==> src/rtl/imem_fetch.sv <==
// imem_fetch -- instruction-fetch initiator (master side of harvos_imem_if).
//
// Walks a word-aligned PC, issues one fetch request per cycle while credit
// allows, and queues returned words in a FIFO_DEPTH-entry prefetch FIFO
// toward decode. The FIFO count plus the outstanding requests never exceed
// FIFO_DEPTH, so every response always has a slot waiting for it. A redirect
// flushes the FIFO and discards in-flight responses. A fault response is
// delivered as a single entry, and fetch then stops until the next redirect.
//
// Ports:
//   clk, rst_n        clock, asynchronous active-low reset
//   imem_req/addr     fetch request and word address (slave samples at posedge)
//   imem_rvalid/rdata/fault
//                     in-order response, latency >= 1, fault qualified by rvalid
//   redirect_valid/pc flush and restart at redirect_pc (low two bits ignored)
//   inst_valid/ready  head-of-FIFO handshake toward decode
//   inst_data/pc/fault
//                     head entry; data reads 0 for a fault entry, and all
//                     three read 0 while the FIFO is empty
module imem_fetch #(
  parameter logic [31:0] RESET_PC   = 32'h0000_0000,
  parameter int unsigned FIFO_DEPTH = 4
) (
  input  logic        clk,
  input  logic        rst_n,
  output logic        imem_req,
  output logic [31:0] imem_addr,
  input  logic        imem_rvalid,
  input  logic [31:0] imem_rdata,
  input  logic        imem_fault,
  input  logic        redirect_valid,
  input  logic [31:0] redirect_pc,
  output logic        inst_valid,
  input  logic        inst_ready,
  output logic [31:0] inst_data,
  output logic [31:0] inst_pc,
  output logic        inst_fault
);

  localparam int unsigned CW = $clog2(FIFO_DEPTH + 1);
  localparam int unsigned PW = $clog2(FIFO_DEPTH);

  typedef enum logic {RUN = 1'b0, HALT = 1'b1} state_e;

  state_e        state_q, state_d;
  logic [31:0]   pc_q, pc_d;
  logic [31:0]   resp_pc_q, resp_pc_d;
  logic [CW-1:0] outstanding_q, outstanding_d;
  logic [CW-1:0] discard_q, discard_d;
  logic [CW-1:0] count_q, count_d;
  logic [PW-1:0] rd_ptr_q, rd_ptr_d;
  logic [PW-1:0] wr_ptr_q, wr_ptr_d;

  // Entry layout: {data[64:33], pc[32:1], fault[0]}
  logic [64:0]   fifo_mem_q [FIFO_DEPTH];
  logic [64:0]   push_entry;
  logic [64:0]   head;

  logic [31:0]   redirect_aligned;
  logic          credit_ok;
  logic          push;
  logic          pop;
  logic          unused_redirect_lsb;

  assign redirect_aligned    = {redirect_pc[31:2], 2'b00};
  assign unused_redirect_lsb = ^redirect_pc[1:0];

  // Same-cycle pop deliberately does not free credit: keeps req off the
  // FIFO read path.
  assign credit_ok = ({1'b0, count_q} + {1'b0, outstanding_q}) < (CW+1)'(FIFO_DEPTH);

  // A response is kept only when nothing older is still being discarded,
  // no redirect is flushing this cycle, and fetch is not halted.
  assign push = imem_rvalid && (discard_q == '0) && !redirect_valid && (state_q == RUN);
  assign pop  = inst_valid && inst_ready && !redirect_valid;

  assign push_entry = {(imem_fault ? 32'd0 : imem_rdata), resp_pc_q, imem_fault};
  assign head       = fifo_mem_q[rd_ptr_q];

  // FSM state register
  always_ff @(posedge clk or negedge rst_n) begin
    if (!rst_n) state_q <= RUN;
    else        state_q <= state_d;
  end

  // FSM next state: a redirect always restarts fetch; a kept fault halts it
  always_comb begin
    state_d = state_q;
    if (redirect_valid)          state_d = RUN;
    else if (push && imem_fault) state_d = HALT;
  end

  // FSM / head outputs; req is forced low while reset is held
  always_comb begin
    imem_req   = rst_n && (state_q == RUN) && !redirect_valid && credit_ok;
    imem_addr  = pc_q;
    inst_valid = (count_q != '0);
    inst_data  = inst_valid ? head[64:33] : 32'd0;
    inst_pc    = inst_valid ? head[32:1]  : 32'd0;
    inst_fault = inst_valid && head[0];
  end

  // Datapath next-state: PCs, credit counters, FIFO pointers
  always_comb begin
    pc_d          = pc_q;
    resp_pc_d     = resp_pc_q;
    outstanding_d = outstanding_q + CW'(imem_req) - CW'(imem_rvalid);
    discard_d     = discard_q;
    count_d       = count_q;
    rd_ptr_d      = rd_ptr_q;
    wr_ptr_d      = wr_ptr_q;

    if (imem_req) pc_d = pc_q + 32'd4;

    if (redirect_valid) begin
      // No req in this cycle, so everything still in flight after this
      // cycle's response (if any, itself dropped) must be thrown away.
      pc_d      = redirect_aligned;
      resp_pc_d = redirect_aligned;
      discard_d = outstanding_q - CW'(imem_rvalid);
      count_d   = '0;
      rd_ptr_d  = '0;
      wr_ptr_d  = '0;
    end else begin
      if (imem_rvalid && (discard_q != '0)) discard_d = discard_q - 1'b1;
      if (push) begin
        resp_pc_d = resp_pc_q + 32'd4;
        wr_ptr_d  = wr_ptr_q + 1'b1;
        // Everything requested behind the faulting word is now stale.
        if (imem_fault) discard_d = outstanding_d;
      end
      if (pop) rd_ptr_d = rd_ptr_q + 1'b1;
      count_d = count_q + CW'(push) - CW'(pop);
    end
  end

  // Control/pointer registers
  always_ff @(posedge clk or negedge rst_n) begin
    if (!rst_n) begin
      pc_q          <= RESET_PC;
      resp_pc_q     <= RESET_PC;
      outstanding_q <= '0;
      discard_q     <= '0;
      count_q       <= '0;
      rd_ptr_q      <= '0;
      wr_ptr_q      <= '0;
    end else begin
      pc_q          <= pc_d;
      resp_pc_q     <= resp_pc_d;
      outstanding_q <= outstanding_d;
      discard_q     <= discard_d;
      count_q       <= count_d;
      rd_ptr_q      <= rd_ptr_d;
      wr_ptr_q      <= wr_ptr_d;
    end
  end

  // FIFO storage: data only, validity lives in count_q
  always_ff @(posedge clk) begin
    if (push) fifo_mem_q[wr_ptr_q] <= push_entry;
  end

`ifndef SYNTHESIS
  // The credit rule guarantees a free slot for every response.
  a_no_push_when_full: assert property (@(posedge clk) disable iff (!rst_n)
    !(push && (count_q == CW'(FIFO_DEPTH))));
`endif

endmodule
==> config.mk <==
export PLATFORM = ihp-sg13g2
export DESIGN_NAME = imem_fetch
export DESIGN_NICKNAME = d
export VERILOG_FILES = /design/src/rtl/imem_fetch.sv
export SDC_FILE = /design/constraint.sdc
export NUM_CORES = 1
export LEC_CHECK = 0
export BUFFER_PORTS_ARGS = -buffer_cell sg13g2_buf_2
export CAP_MARGIN = 20
export CELL_PAD_IN_SITES_DETAIL_PLACEMENT = 1
export CELL_PAD_IN_SITES_GLOBAL_PLACEMENT = 2
export CORE_MARGIN = 22
export CORE_UTILIZATION = 42
export DETAILED_ROUTE_END_ITERATION = 8
export PLACE_DENSITY_LB_ADDON = 0.1
export SLEW_MARGIN = 40
export SYNTH_ARGS = -nofsm -noshare
export SYNTH_HDL_FRONTEND = slang
export SYNTH_SLANG_ARGS = --single-unit
export TNS_END_PERCENT = 10
==> constraint.sdc <==
create_clock -name clk -period 2.3 [get_ports clk]
set_clock_uncertainty 0.1 [all_clocks]
set_input_delay 0.46 -clock clk [delete_from_list [all_inputs] [get_ports clk]]
set_output_delay 0.46 -clock clk [all_outputs]
set_load 0.1 [all_outputs]
# Yosys cells after proc, flatten, opt, wreduce, memory -nomap -nowiden
# Memory sizes are Yosys's and may differ from the RTL's.
# Cells that the tools add are included.
[totals]
register_bits = 78
mem_bits_rw = 260
in_bits = 70
output_inout_bits = 99
n_memories = 1
[memory_table]
columns = ["memory", "words", "width", "rd", "rd_clocked_by_memory_dff", "write_ports", "line", "text"]
rows = [
  ["fifo_mem_q", 4, 65, 1, 0, 1, "55", "logic [64:0] fifo_mem_q [FIFO_DEPTH];"],
]
[op_classes]
add_sub_neg = 11
n_lt_le_gt_ge = 1
muxes = 20
n_bitwise = 1
n_reduce_logical = 19
[op_table]
columns = ["op", "count"]
rows = [
  ["two-way mux 32 bit", 7],
  ["adder 32 x 3 -> 32 bit, second input constant", 2],
  ["two-way mux 3 bit", 5],
  ["logical AND 1 bit", 11],
  ["subtractor 3 x 1 -> 3 bit", 3],
  ["two-way mux 2 bit", 4],
  ["nonzero test 2 bit", 4],
  ["adder 3 x 1 -> 3 bit", 2],
  ["nonzero test 3 bit", 2],
  ["adder 2 x 1 -> 2 bit, second input constant", 2],
  ["adder 3 x 3 -> 4 bit", 1],
  ["less-than comparator 4 x 3 -> 1 bit, second input constant", 1],
  ["two-way mux 1 bit", 4],
  ["zero test 3 bit", 1],
  ["subtractor 3 x 1 -> 3 bit, second input constant", 1],
  ["zero test 1 bit", 1],
  ["inverter 1 bit", 1],
]

# Logic depth before layout (Yosys ltp)
# Gate-level depths: netlist of the first run.
[depth]
depth_word = 9
depth_mapped = 10

# Least setup slack after synthesis of the first run
# OpenSTA, ideal clock, no wires.
[synth_path]
kind = "register to output"
from = "register rd_ptr_q[0]"
to = "output inst_data[12]"
arrival_ps = 1450
required_time_ps = 1740
setup_slack_ps = 290
path_stages_with_launch = 6
path_buffers = 3
cell_sequence = "dfrbpq_1 buf_1 buf_1 buf_1 mux4_1 and2_1"
[synth_via]
elab_chain_cells = 2
[synth_rtl]
columns = ["item", "line", "text"]
rows = [
  ["start, declared", "51", "logic [PW-1:0] rd_ptr_q, rd_ptr_d;"],
  ["start signal, assigned", "153", "rd_ptr_q <= rd_ptr_d;"],
  ["memory read (4 x 65 bit)", "--", ""],
  ["two-way mux 32 bit", "98", "inst_data = inst_valid ? head[64:33] : 32'd0;"],
  ["end, declared", "35", "output logic [31:0] inst_data,"],
]
# No other way between the ends.

# Final worst setup path of the first run
[layout_path]
from = "register count_q[1]"
to = "output inst_data[2]"
[layout_via]
elab_chain_cells = 2
[layout_rtl]
columns = ["item", "line", "text"]
rows = [
  ["start, declared", "50", "logic [CW-1:0] count_q, count_d;"],
  ["start signal, assigned", "152", "count_q <= count_d;"],
  ["nonzero test 3 bit", "97", "inst_valid = (count_q != '0);"],
  ["two-way mux 32 bit", "98", ""],
]
# No other way between the ends.

==> summary.md, run 1 <==
| Metric | Value |
|---|---|
| Total wire length after detailed routing | 58000 µm |
| HPWL after detailed placement | 45300 µm |
| Postcts setup bufs | 0 |
| Final Non-Filler Cells | 1893 |
| Slew HR | 0.864 |
| Sum of overflow across all layers after global routing | 0 |
| Antenna violations before repair | 0 |
| Maximum fanout along the worst path | 8 |
| Mapped Cells | 1393 |
| Area contributors post-synth | sg13g2_dfrbpq_1, sg13g2_mux2_1, sg13g2_mux4_1 |
| Total routing resource utilization after global routing | 0.0808 |
| Least setup slack across all paths after layout | 0.206 ns |
| Power per standard cell area | 496 mW/mm² |
| Routed wire per std cell | 30.6 µm |
| Endpoints failing hold | 0 |
| Worst flop-to-flop path endpoint | imem_addr[31] |
| Placed instance area | 0.0339 mm² |
| Bufs on Longest Clock Path | 3 |
| Die W | 307 µm |
| Register-to-register path setup slack | 0.42 ns |
| Classification of the worst-slack hold path | reg -> reg |
| Clock buffers created by TritonCTS | 50 |
| Area share of the largest cell type after synthesis | 0.549 |
| Number of distinct library cell variants in the gate-level netlist after synthesis | 34 |
| Number of max-fanout violations in the final report | 0 |
| Leading cell types in the layout, fill and taps excluded | sg13g2_dfrbpq_1, sg13g2_tiehi, sg13g2_mux2_1 |
| CTS tree | built |
| Crit Reg-Reg Startpoint | imem_addr[3] |
| Via count | 11000 |
| Most frequent standard cell in the layout excluding fill and tap cells | sg13g2_dfrbpq_1 |
| Outcome | completed |
| Core outline area | 0.0686 mm² |
| DP Worst Slack | 0.218 ns |
| Placed Cells incl. Taps | 1835 |
| Total non-filler cell area in the finished layout | 0.0363 mm² |
| Number of primary I/O pins | 169 |
| Area of the die | 0.0943 mm² |
| Count of inserted tapcells | 0 |
| Starting utilization of the core area | 0.424 |
| Setup TNS | 0 ns |
| Worst hold margin | 0.181 ns |
| CP endpoint | inst_data[2] |
| Leakage dissipation | 2130 nW |
| Mean instance size in the synthesized netlist | 20.9 µm² |
| CTS HTree Levels | 3 |
| Pins over their slew limit | 0 |
| Number of nets still failing antenna checks after routing | 0 |
| Starting DRC count in detailed routing | 343 |
| Setup crit end kind | output pin |
| Dominant synthesized flop cell | sg13g2_dfrbpq_1 |
| Routed via count divided by cell count | 5.82 |
| Logic depth of the worst register-to-register path | 6 |
| Placement row count | 69 |
| Launching instance or port of the critical path | count_q[1] |
| Data required time of the critical path | 1.74 ns |
| Die Y-Extent | 307 µm |
| Number of sinks handled by clock tree synthesis | 326 |
| RSZ-0062 raised after global routing | false |
| Worst path arrival time | 1.53 ns |
| Leading area contributor after synthesis | sg13g2_dfrbpq_1 |
| Number of buffers added on ports | 162 |
| Post-route clock period utilization | 0.911 |
| Launching element type of the critical path | register |
| Post-synth design cell area | 0.0291 mm² |
| Vias in the first global route | 12600 |
| Remaining DRCs | 0 |
| Part of the Yosys area used for sequential elements | 0.549 |
| Number of optimization iterations in the first detailed-route pass | 4 |
| Post-layout nets | 1957 |
| Fraction of layout instances using a drive strength above 1 | 0.145 |
| Max-cap check violation count | 0 |
| Count of warnings emitted by yosys | 1 |
| Crit Path Category | reg -> out |
| Area growth from synthesis to final layout | 24.9% |
| Final weighted congestion of routability-driven global placement | 0.523 |
| Maximum VDD drop | 14.1 mV |
| Clock tree root buffer cell | sg13g2_buf_8 |
| Clock Latency Late Sink | 0.32 ns |
| Pin slew with the least headroom to its limit | 0.340 ns |
| Pin count of the biggest net entering global routing | 9 |
| First-pass GRT wire length | 90100 µm |
| Number of antenna repair diodes | 0 |
| Shortest period the worst path allows | 2.09 ns |
| CTS Hold Bufs | 0 |
| Max Freq | 478 MHz |
| Number of endpoints failing setup at the final stage | 0 |
| Post-CTS clock slew at the launch and capture registers of the worst setup and hold paths | 0.03 ns |
| Flip-flop and latch count after synthesis | 326 |
Yosys cell counts (8+ instances only):
| cell type | n |
|---|---|
| sg13g2_buf_1 | 99 |
| sg13g2_a21oi_1 | 30 |
| sg13g2_buf_2 | 32 |
| sg13g2_nand3_1 | 38 |
| sg13g2_inv_1 | 22 |
| sg13g2_nand2b_1 | 53 |
| sg13g2_mux4_1 | 63 |
| sg13g2_nor3_1 | 15 |
| sg13g2_a21o_1 | 8 |
| sg13g2_xnor2_1 | 11 |
| sg13g2_a22oi_1 | 12 |
| sg13g2_o21ai_1 | 132 |
| sg13g2_nor2b_1 | 41 |
| sg13g2_nand2_1 | 134 |
| sg13g2_nor2_1 | 32 |
| sg13g2_dfrbpq_1 | 326 |
| sg13g2_xor2_1 | 20 |
| sg13g2_and2_1 | 71 |
| sg13g2_nand4_1 | 23 |
| sg13g2_mux2_1 | 184 |
stage by stage:
step | power [W] | utilization
after CTS | 0.0181 | 0.529
after floorplan | 0.0121 | -
after detailed placement | 0.0131 | 0.494
after global routing | 0.0186 | 0.529
final | 0.0180 | 0.529
after global placement | 0.0130 | 0.494
per-layer routing:
| metal | part of all wire | wire (µm) | global-route usage |
|---|---|---|---|
| Metal2 | 0.54 | 31400 | 0.195 |
| Metal3 | 0.45 | 26300 | 0.134 |
| Metal4 | 0.0068 | 393 | 0 |
| Metal5 | 0 | 0 | 0 |
state kept, by name, summed over array words and instances (netlist names):
signal,cells
count_q,3
discard_q,3
fifo_mem_q,252
imem_addr,30
outstanding_q,3
rd_ptr_q,2
resp_pc_q,30
state_q,1
wr_ptr_q,2
cell type report:
cell class	instances	area [µm²]
fillers	4188	32300
tie cells	256	1860
clock buffers	57	2390
clock inverters	1	7.26
multi-input cells	905	11800
inverters	22	120
repair buffers	326	4140
flip-flops and latches	326	16000
worst min path at each step:
| stage | start | end | slack [ns] | depth (start not counted) |
|---|---|---|---|---|
| after floorplan | fifo_mem_q[2][10] | fifo_mem_q[2][10] | 0.16 | 2 |
| after global placement | fifo_mem_q[2][39] | fifo_mem_q[2][39] | 0.17 | 2 |
| after detailed placement | fifo_mem_q[2][58] | fifo_mem_q[2][58] | 0.18 | 2 |
| after CTS | redirect_pc[21] | imem_addr[21] | 0.18 | 3 |
| after global routing | redirect_pc[5] | resp_pc_q[5] | 0.18 | 3 |
| final | fifo_mem_q[2][10] | fifo_mem_q[2][10] | 0.18 | 2 |
critical path, stage by stage, from the launching register on:
cell	delay, ns
sg13g2_dfrbpq_1	0.23
sg13g2_nor2_1	0.11
sg13g2_nand2b_1	0.21
sg13g2_buf_2	0.20
sg13g2_buf_1	0.15
sg13g2_and2_1	0.10
sg13g2_buf_2	0.19
where the power goes:
part | switching (W) | internal, W
registers | 0.000458 | 0.00903
logic | 0.00173 | 0.00178
clock network | 0.00169 | 0.00330
cell families (layout without fill, tap and decap cells):
| group | count (synthesis) | after routing | synth area share |
|---|---|---|---|
| xor gates and xnor gates | 31 | 31 | 0.0155 |
| DFF | 326 | 326 | 0.549 |
| other | 2 | 256 | 0.000499 |
| muxes | 247 | 247 | 0.197 |
| AOI/OAI and AO/OA | 184 | 184 | 0.0595 |
| and+or+nand+nor | 443 | 443 | 0.135 |
| buffers and inverters | 160 | 406 | 0.0435 |
what timing repair did:
| item | in CTS | in global routing |
|---|---|---|
| resized for setup | 1 | 3 |
| endpoints found under the hold margin | 0 | 0 |
| setup endpoints to repair | 1 | 11 |
Note: power is estimated with default switching activity, not from simulation.
==> run 2, diff against run 1 <==
--- a/config.mk
+++ b/config.mk
@@ -7,10 +7,8 @@
 export LEC_CHECK = 0
 export BUFFER_PORTS_ARGS = -buffer_cell sg13g2_buf_2
 export CAP_MARGIN = 20
-export CELL_PAD_IN_SITES_DETAIL_PLACEMENT = 1
-export CELL_PAD_IN_SITES_GLOBAL_PLACEMENT = 2
 export CORE_MARGIN = 22
-export CORE_UTILIZATION = 42
+export CORE_UTILIZATION = 46
 export DETAILED_ROUTE_END_ITERATION = 8
 export PLACE_DENSITY_LB_ADDON = 0.1
 export SLEW_MARGIN = 40
==> run 2 against run 1 <==
  * Routed wire length down 6.7%
  * Clock power is essentially flat
  * Power shrank 1.4%
==> summary.md, run 2 (synthesis results as in run 1) <==
| Metric | Value |
|---|---|
| Pin count of the biggest net entering global routing | 9 (unchanged) |
| Setup crit end kind | output pin |
| CTS Hold Bufs | 0 (unchanged) |
| Classification of the worst-slack hold path | reg -> reg |
| Max Freq | 478 MHz (about the same) |
| Final weighted congestion of routability-driven global placement | 0.544 (+4.0%) |
| Endpoints failing hold | 0 (unchanged) |
| Number of sinks handled by clock tree synthesis | 326 (unchanged) |
| CTS HTree Levels | 3 (unchanged) |
| Total non-filler cell area in the finished layout | 0.0351 mm² (-3.4%) |
| Area growth from synthesis to final layout | 20.7% |
| Data required time of the critical path | 1.74 ns (about the same) |
| Via count | 10900 (-0.71%) |
| Core outline area | 0.0626 mm² (-8.7%) |
| Post-route clock period utilization | 0.910 (about the same) |
| Final core utilization | 0.560 (+0.0311) |
| Total wire length after detailed routing | 54100 µm (-6.7%) |
| Total routing resource utilization after global routing | 0.0802 (-0.000602) |
| Starting DRC count in detailed routing | 421 (+23%) |
| Leading cell types in the layout, fill and taps excluded | sg13g2_dfrbpq_1, sg13g2_tiehi, sg13g2_buf_2 |
| Fraction of layout instances using a drive strength above 1 | 0.138 (-0.00640) |
| Most frequent standard cell in the layout excluding fill and tap cells | sg13g2_dfrbpq_1 |
| Sum of overflow across all layers after global routing | 0 (unchanged) |
| Shortest period the worst path allows | 2.09 ns (-0.000815 ns) |
| Vias in the first global route | 12200 (-3.8%) |
| Max incr delay on CP | 0.31 ns (+0.08 ns) |
| Die W | 295 µm (-3.8%) |
| Top reg by flops | fifo_mem_q |
| Routed wire per std cell | 28.5 µm (-7.1%) |
| Die Y-Extent | 295 µm (-3.8%) |
| First-pass GRT wire length | 83800 µm (-7.0%) |
| CTS tree | built |
| Pins over their slew limit | 0 (unchanged) |
| Routed via count divided by cell count | 5.76 (-1.1%) |
| Placed instance area | 0.0327 mm² (-3.6%) |
| Max-cap check violation count | 0 (unchanged) |
| Worst hold margin | 0.181 ns (+0.0000630 ns) |
| Number of max-fanout violations in the final report | 0 (unchanged) |
| Remaining DRCs | 0 (unchanged) |
| Slew HR | 0.830 (-0.0348) |
| Setup TNS | 0 ns (unchanged) |
| HPWL after detailed placement | 41900 µm (-7.4%) |
| Starting utilization of the core area | 0.464 (+0.0405) |
| Least setup slack across all paths after layout | 0.207 ns (+0.000815 ns) |
| Area of the die | 0.0873 mm² (-7.5%) |
| Sequence of cells on the critical path | buf_8 -> buf_1 -> mux4_1 -> and2_1 -> buf_2 |
| Clock buffers created by TritonCTS | 50 (unchanged) |
| Crit Path Category | reg -> out |
| Antenna violations before repair | 0 (unchanged) |
| Launching element type of the critical path | register |
| Number of primary I/O pins | 169 (unchanged) |
| Maximum fanout along the worst path | 8 (unchanged) |
| Worst path arrival time | 1.53 ns (about the same) |
| Leakage dissipation | 1930 nW (-9.3%) |
| RSZ-0062 raised after global routing | false |
| Fill cell instance count of the final layout | 3335 (-20%) |
| Number of endpoints failing setup at the final stage | 0 (unchanged) |
| Clock Latency Late Sink | 0.32 ns (about the same) |
| Post-layout nets | 1965 (+0.41%) |
| Cell with the largest stage delay on the worst path | sg13g2_dfrbpq_1 |
| Count of inserted tapcells | 0 (unchanged) |
| Number of nets still failing antenna checks after routing | 0 (unchanged) |
| Postcts setup bufs | 0 (unchanged) |
| Clock tree root buffer cell | sg13g2_buf_8 |
| Pin slew with the least headroom to its limit | 0.427 ns (+0.0873 ns) |
| Power per standard cell area | 506 mW/mm² (+2.0%) |
| Number of buffers added on ports | 162 (unchanged) |
| Number of flip-flops in the largest register | 252 (unchanged) |
| Post-CTS clock slew at the launch and capture registers of the worst setup and hold paths | 0.03 ns (about the same) |
| Outcome | completed |
| DP Worst Slack | 0.205 ns (-0.0126 ns) |
| Bufs on Longest Clock Path | 3 (unchanged) |
| Number of antenna repair diodes | 0 (unchanged) |
| Maximum VDD drop | 8.37 mV (-41%) |
| Number of optimization iterations in the first detailed-route pass | 4 (unchanged) |
| Placement row count | 66 (-4.3%) |
-- run 2: cell types whose count changed in the layout (fill, tap and decap cells not counted) --
| cell | previous run | this run |
|---|---|---|
| sg13g2_buf_1 | 116 | 135 |
| sg13g2_buf_16 | 82 | 49 |
| sg13g2_buf_2 | 161 | 187 |
| sg13g2_buf_8 | 17 | 13 |
-- run 2: critical path, delay by kind of cell, from the launching register on --
kind                   cells  cell delay (ns)
flip-flops                 1             0.31
AND/OR/NAND/NOR            1             0.09
buffers and inverters      3             0.60
multiplexers               1             0.21
-- run 2: power breakdown --
part / internal (W) / switching, W
combinational: 0.00159 / 0.00168
clock: 0.00330 / 0.00171
sequential: 0.00903 / 0.000440
-- run 2: area by class of cell --
| type | count | area, µm² | area share |
|---|---|---|---|
| tie | 256 | 1860 | 0.0529 |
| multi-input combinational | 905 | 11800 | 0.337 |
| timing repair buffer | 334 | 2920 | 0.0831 |
| inverter | 22 | 120 | 0.00341 |
| sequential | 326 | 16000 | 0.455 |
| clock inverter | 1 | 7.26 | 0.000207 |
| clock buffer | 57 | 2390 | 0.0681 |
-- run 2: path summary, 6_finish.rpt --
| path | slack, ns | endpoint | cells past startpoint | from |
|---|---|---|---|---|
| max in group asynchronous | 0.87 | imem_addr[16] | 5 | rst_n |
| min reg2reg | 0.18 | fifo_mem_q[3][14] | 2 | fifo_mem_q[3][14] |
| min in group asynchronous | 0.40 | imem_addr[4] | 2 | rst_n |
| max reg2reg | 0.39 | imem_addr[21] | 7 | imem_addr[2] |
| max | 0.21 | inst_pc[5] | 5 | rd_ptr_q[1] |
| min | 0.18 | fifo_mem_q[3][14] | 2 | fifo_mem_q[3][14] |
-- run 2: timing repair --
action / in CTS / in global routing
endpoints found under the hold margin: 0 / 0
gates resized for setup: 0 / 1
setup endpoints to repair: 0 / 2
-- run 2: per-layer routing --
layer,wire length (µm),global-route usage,vias to the layer above
Metal4,407,0,0
Metal5,0,0,-
Metal1,-,-,5947
Metal3,25700,0.139,67
Metal2,28000,0.187,4927
-- run 2: stage by stage --
step / std cells / total power [W]
after floorplan: 1647 / 0.0121
after global placement: 1842 / 0.0128
after detailed placement: 1843 / 0.0128
after CTS: 1901 / 0.0179
after global routing: 1901 / 0.0183
final: 1901 / 0.0178
==> run 3, diff against run 2 <==
--- a/config.mk
+++ b/config.mk
@@ -10,7 +10,7 @@
 export CORE_MARGIN = 22
 export CORE_UTILIZATION = 46
 export DETAILED_ROUTE_END_ITERATION = 8
-export PLACE_DENSITY_LB_ADDON = 0.1
+export PLACE_DENSITY = 0.66
 export SLEW_MARGIN = 40
 export SYNTH_ARGS = -nofsm -noshare
 export SYNTH_HDL_FRONTEND = slang
==> constraint.sdc (replaced) <==
create_clock -name clk -period 2.5 [get_ports clk]
set_clock_uncertainty 0.1 [all_clocks]
set_input_delay 0.5 -clock clk [delete_from_list [all_inputs] [get_ports clk]]
set_output_delay 0.5 -clock clk [all_outputs]
set_load 0.1 [all_outputs]
==> run 3 against run 2 <==
  * First-iteration DRC count up 0.95%
  * Sequential power fell by 7.8%
  * Design area is 0.40% higher
  * Utilization up 0.22 points
  * Sequential share of layout area down 0.19 points
  * Via count rose by 0.41%
  * Global-route usage decreased by 0.066 points
  * Critical endpoint is now inst_data[21]
==> summary.md, run 3 (synthesis results as in run 1) <==
| Metric | Value |
|---|---|
| Area growth from synthesis to final layout | 21.2% |
| Routed wire per std cell | 28.5 µm (+0.13%) |
| Endpoints failing hold | 0 (unchanged) |
| Remaining DRCs | 0 (unchanged) |
| Fraction of layout instances using a drive strength above 1 | 0.133 (-0.00568) |
| Sequential group share of total power | 0.534 (about the same) |
| Classification of the worst-slack hold path | reg -> reg |
| Setup crit end kind | output pin |
| Switch Pwr | 0.00352 W (-8.0%) |
| Leakage dissipation | 1960 nW (+1.2%) |
| Clock buffers created by TritonCTS | 50 (unchanged) |
| Most frequent standard cell in the layout excluding fill and tap cells | sg13g2_dfrbpq_1 |
| Internal Pwr Total | 0.0128 W (-7.8%) |
| RSZ-0062 raised after global routing | false |
| Post-layout nets | 1956 (-0.46%) |
| Launching element type of the critical path | register |
| Placement row count | 66 (unchanged) |
| Vias in the first global route | 12100 (-0.47%) |
| Post-route clock period utilization | 0.915 |
| Total routing resource utilization after global routing | 0.0796 (-0.000657) |
| Count of inserted tapcells | 0 (unchanged) |
| Pin count of the biggest net entering global routing | 9 (unchanged) |
| Post-CTS clock slew at the launch and capture registers of the worst setup and hold paths | 0.03 ns (about the same) |
| Shortest period the worst path allows | 2.29 ns |
| Area taken by multi-input logic gates | 0.0118 mm² (unchanged) |
| CTS Hold Bufs | 0 (unchanged) |
| Bufs on Longest Clock Path | 3 (unchanged) |
| Maximum fanout along the worst path | 8 (unchanged) |
| Number of sinks handled by clock tree synthesis | 326 (unchanged) |
| Pins over their slew limit | 0 (unchanged) |
| Sequence of cells on the critical path | buf_1 -> mux4_1 -> and2_1 -> buf_2 |
| DP Worst Slack | 0.285 ns (+0.0797 ns) |
| Number of flip-flops in the largest register | 252 (unchanged) |
| HPWL after detailed placement | 41400 µm (-1.1%) |
| Number of antenna repair diodes | 0 (unchanged) |
| Antenna violations before repair | 0 (unchanged) |
| Buffers and inverters on the worst path | 2 (-1) |
| Crit Path Category | reg -> out |
| Die Y-Extent | 295 µm (unchanged) |
| Core outline area | 0.0626 mm² (unchanged) |
| Max-cap check violation count | 0 (unchanged) |
| Max Freq | 437 MHz |
| Routed via count divided by cell count | 5.81 (+0.89%) |
| Starting DRC count in detailed routing | 425 (+0.95%) |
| Power per standard cell area | 464 mW/mm² (-8.2%) |
| CTS tree | built |
| CTS HTree Levels | 3 (unchanged) |
| Final weighted congestion of routability-driven global placement | 0.551 (+1.2%) |
| Leading cell types in the layout, fill and taps excluded | sg13g2_dfrbpq_1, sg13g2_tiehi, sg13g2_mux2_1 |
| Clock Latency Late Sink | 0.32 ns (about the same) |
| Clock network power share | 0.282 (about the same) |
| Starting utilization of the core area | 0.464 (unchanged) |
| Flip-flop and latch area | 0.0160 mm² (about the same) |
| Number of endpoints failing setup at the final stage | 0 (unchanged) |
| Data required time of the critical path | 1.90 ns (+0.16 ns) |
| Worst path arrival time | 1.69 ns (+0.16 ns) |
| Total wire length after detailed routing | 53900 µm (-0.35%) |
| Fill cell instance count of the final layout | 3191 (-4.3%) |
| Sum of overflow across all layers after global routing | 0 (unchanged) |
| First-pass GRT wire length | 83900 µm (+0.12%) |
| Switching Fraction | 0.215 (-0.000288) |
| Least setup slack across all paths after layout | 0.213 ns (+0.00638 ns) |
| Maximum VDD drop | 8.00 mV (-4.4%) |
| Relative contribution of combinational cells to total power | 0.185 (about the same) |
| Postcts setup bufs | 0 (unchanged) |
| Top reg by flops | fifo_mem_q |
| Number of nets still failing antenna checks after routing | 0 (unchanged) |
| Pin slew with the least headroom to its limit | 0.429 ns (+0.00146 ns) |
| Via count | 11000 (+0.41%) |
| Family with the most delay on the worst path | buffers and inverters |
| Max incr delay on CP | 0.42 ns (+0.11 ns) |
| Number of buffers added on ports | 162 (unchanged) |
| Number of optimization iterations in the first detailed-route pass | 5 (+1) |
| Die W | 295 µm (unchanged) |
| Number of primary I/O pins | 169 (unchanged) |
| Number of max-fanout violations in the final report | 0 (unchanged) |
| Setup TNS | 0 ns (unchanged) |
| Area of the die | 0.0873 mm² (unchanged) |
| Cell with the largest stage delay on the worst path | sg13g2_buf_1 |
| Outcome | completed |
| Clock tree root buffer cell | sg13g2_buf_8 |
| Number of gates resized after CTS | 0 (unchanged) |
| Slew HR | 0.829 (about the same) |
## run 3: layout make-up
type	count	area share
repair buffers	325	0.0868
clock inverters	1	0.000206
inverters	22	0.00340
tie cells	256	0.0527
clock buffers	57	0.0678
flip-flops and latches	326	0.453
multi-input cells	905	0.336
## run 3: metal layers
layer,routed length (µm),up-vias,track usage
Metal1,-,5926,-
Metal5,0,-,0
Metal4,677,0,0
Metal3,25700,111,0.138
Metal2,27500,4949,0.185
## run 3: per-stage QoR
| stage | hold WS, ns | power, W | instances | util | cell area [µm²] |
|---|---|---|---|---|---|
| floorplan | 0.162 | 0.0111 | 1647 | - | 30900 |
| finish | 0.179 | 0.0164 | 1892 | 0.563 | 35200 |
| CTS | 0.184 | 0.0164 | 1892 | 0.563 | 35200 |
| detailed placement | 0.177 | 0.0118 | 1834 | 0.524 | 32800 |
| global route | 0.193 | 0.0168 | 1892 | 0.563 | 35200 |
| global placement | 0.171 | 0.0118 | 1834 | 0.524 | 32800 |
## run 3: worst paths after layout
kind                              startpoint           endpoint  slack, ns  cells past startpoint
max in group asynchronous              rst_n      imem_addr[26]       0.92                      5
hold reg to reg            fifo_mem_q[2][58]  fifo_mem_q[2][58]       0.18                      2
hold / removal             fifo_mem_q[2][58]  fifo_mem_q[2][58]       0.18                      2
setup reg to reg                imem_addr[2]      imem_addr[31]       0.68                      6
setup / recovery                 rd_ptr_q[0]      inst_data[21]       0.21                      4
min in group asynchronous              rst_n       imem_addr[5]       0.32                      1
## run 3: power by group through the flow
stage | clock (W) | combinational (W) | sequential (W)
finish | 0.00461 | 0.00302 | 0.00873
global route | 0.00482 | 0.00322 | 0.00881
CTS | 0.00464 | 0.00305 | 0.00874
detailed placement | 0 | 0.00303 | 0.00879
global placement | 0 | 0.00301 | 0.00876
floorplan | 0 | 0.00226 | 0.00884
## run 3: tightest hold or removal path: cells and delay by family (launching register included)
family	cells	cell delay, ns
AO/OA/AOI/OAI	1	0.04
flip-flops	1	0.17
AND/OR/NAND/NOR	1	0.04
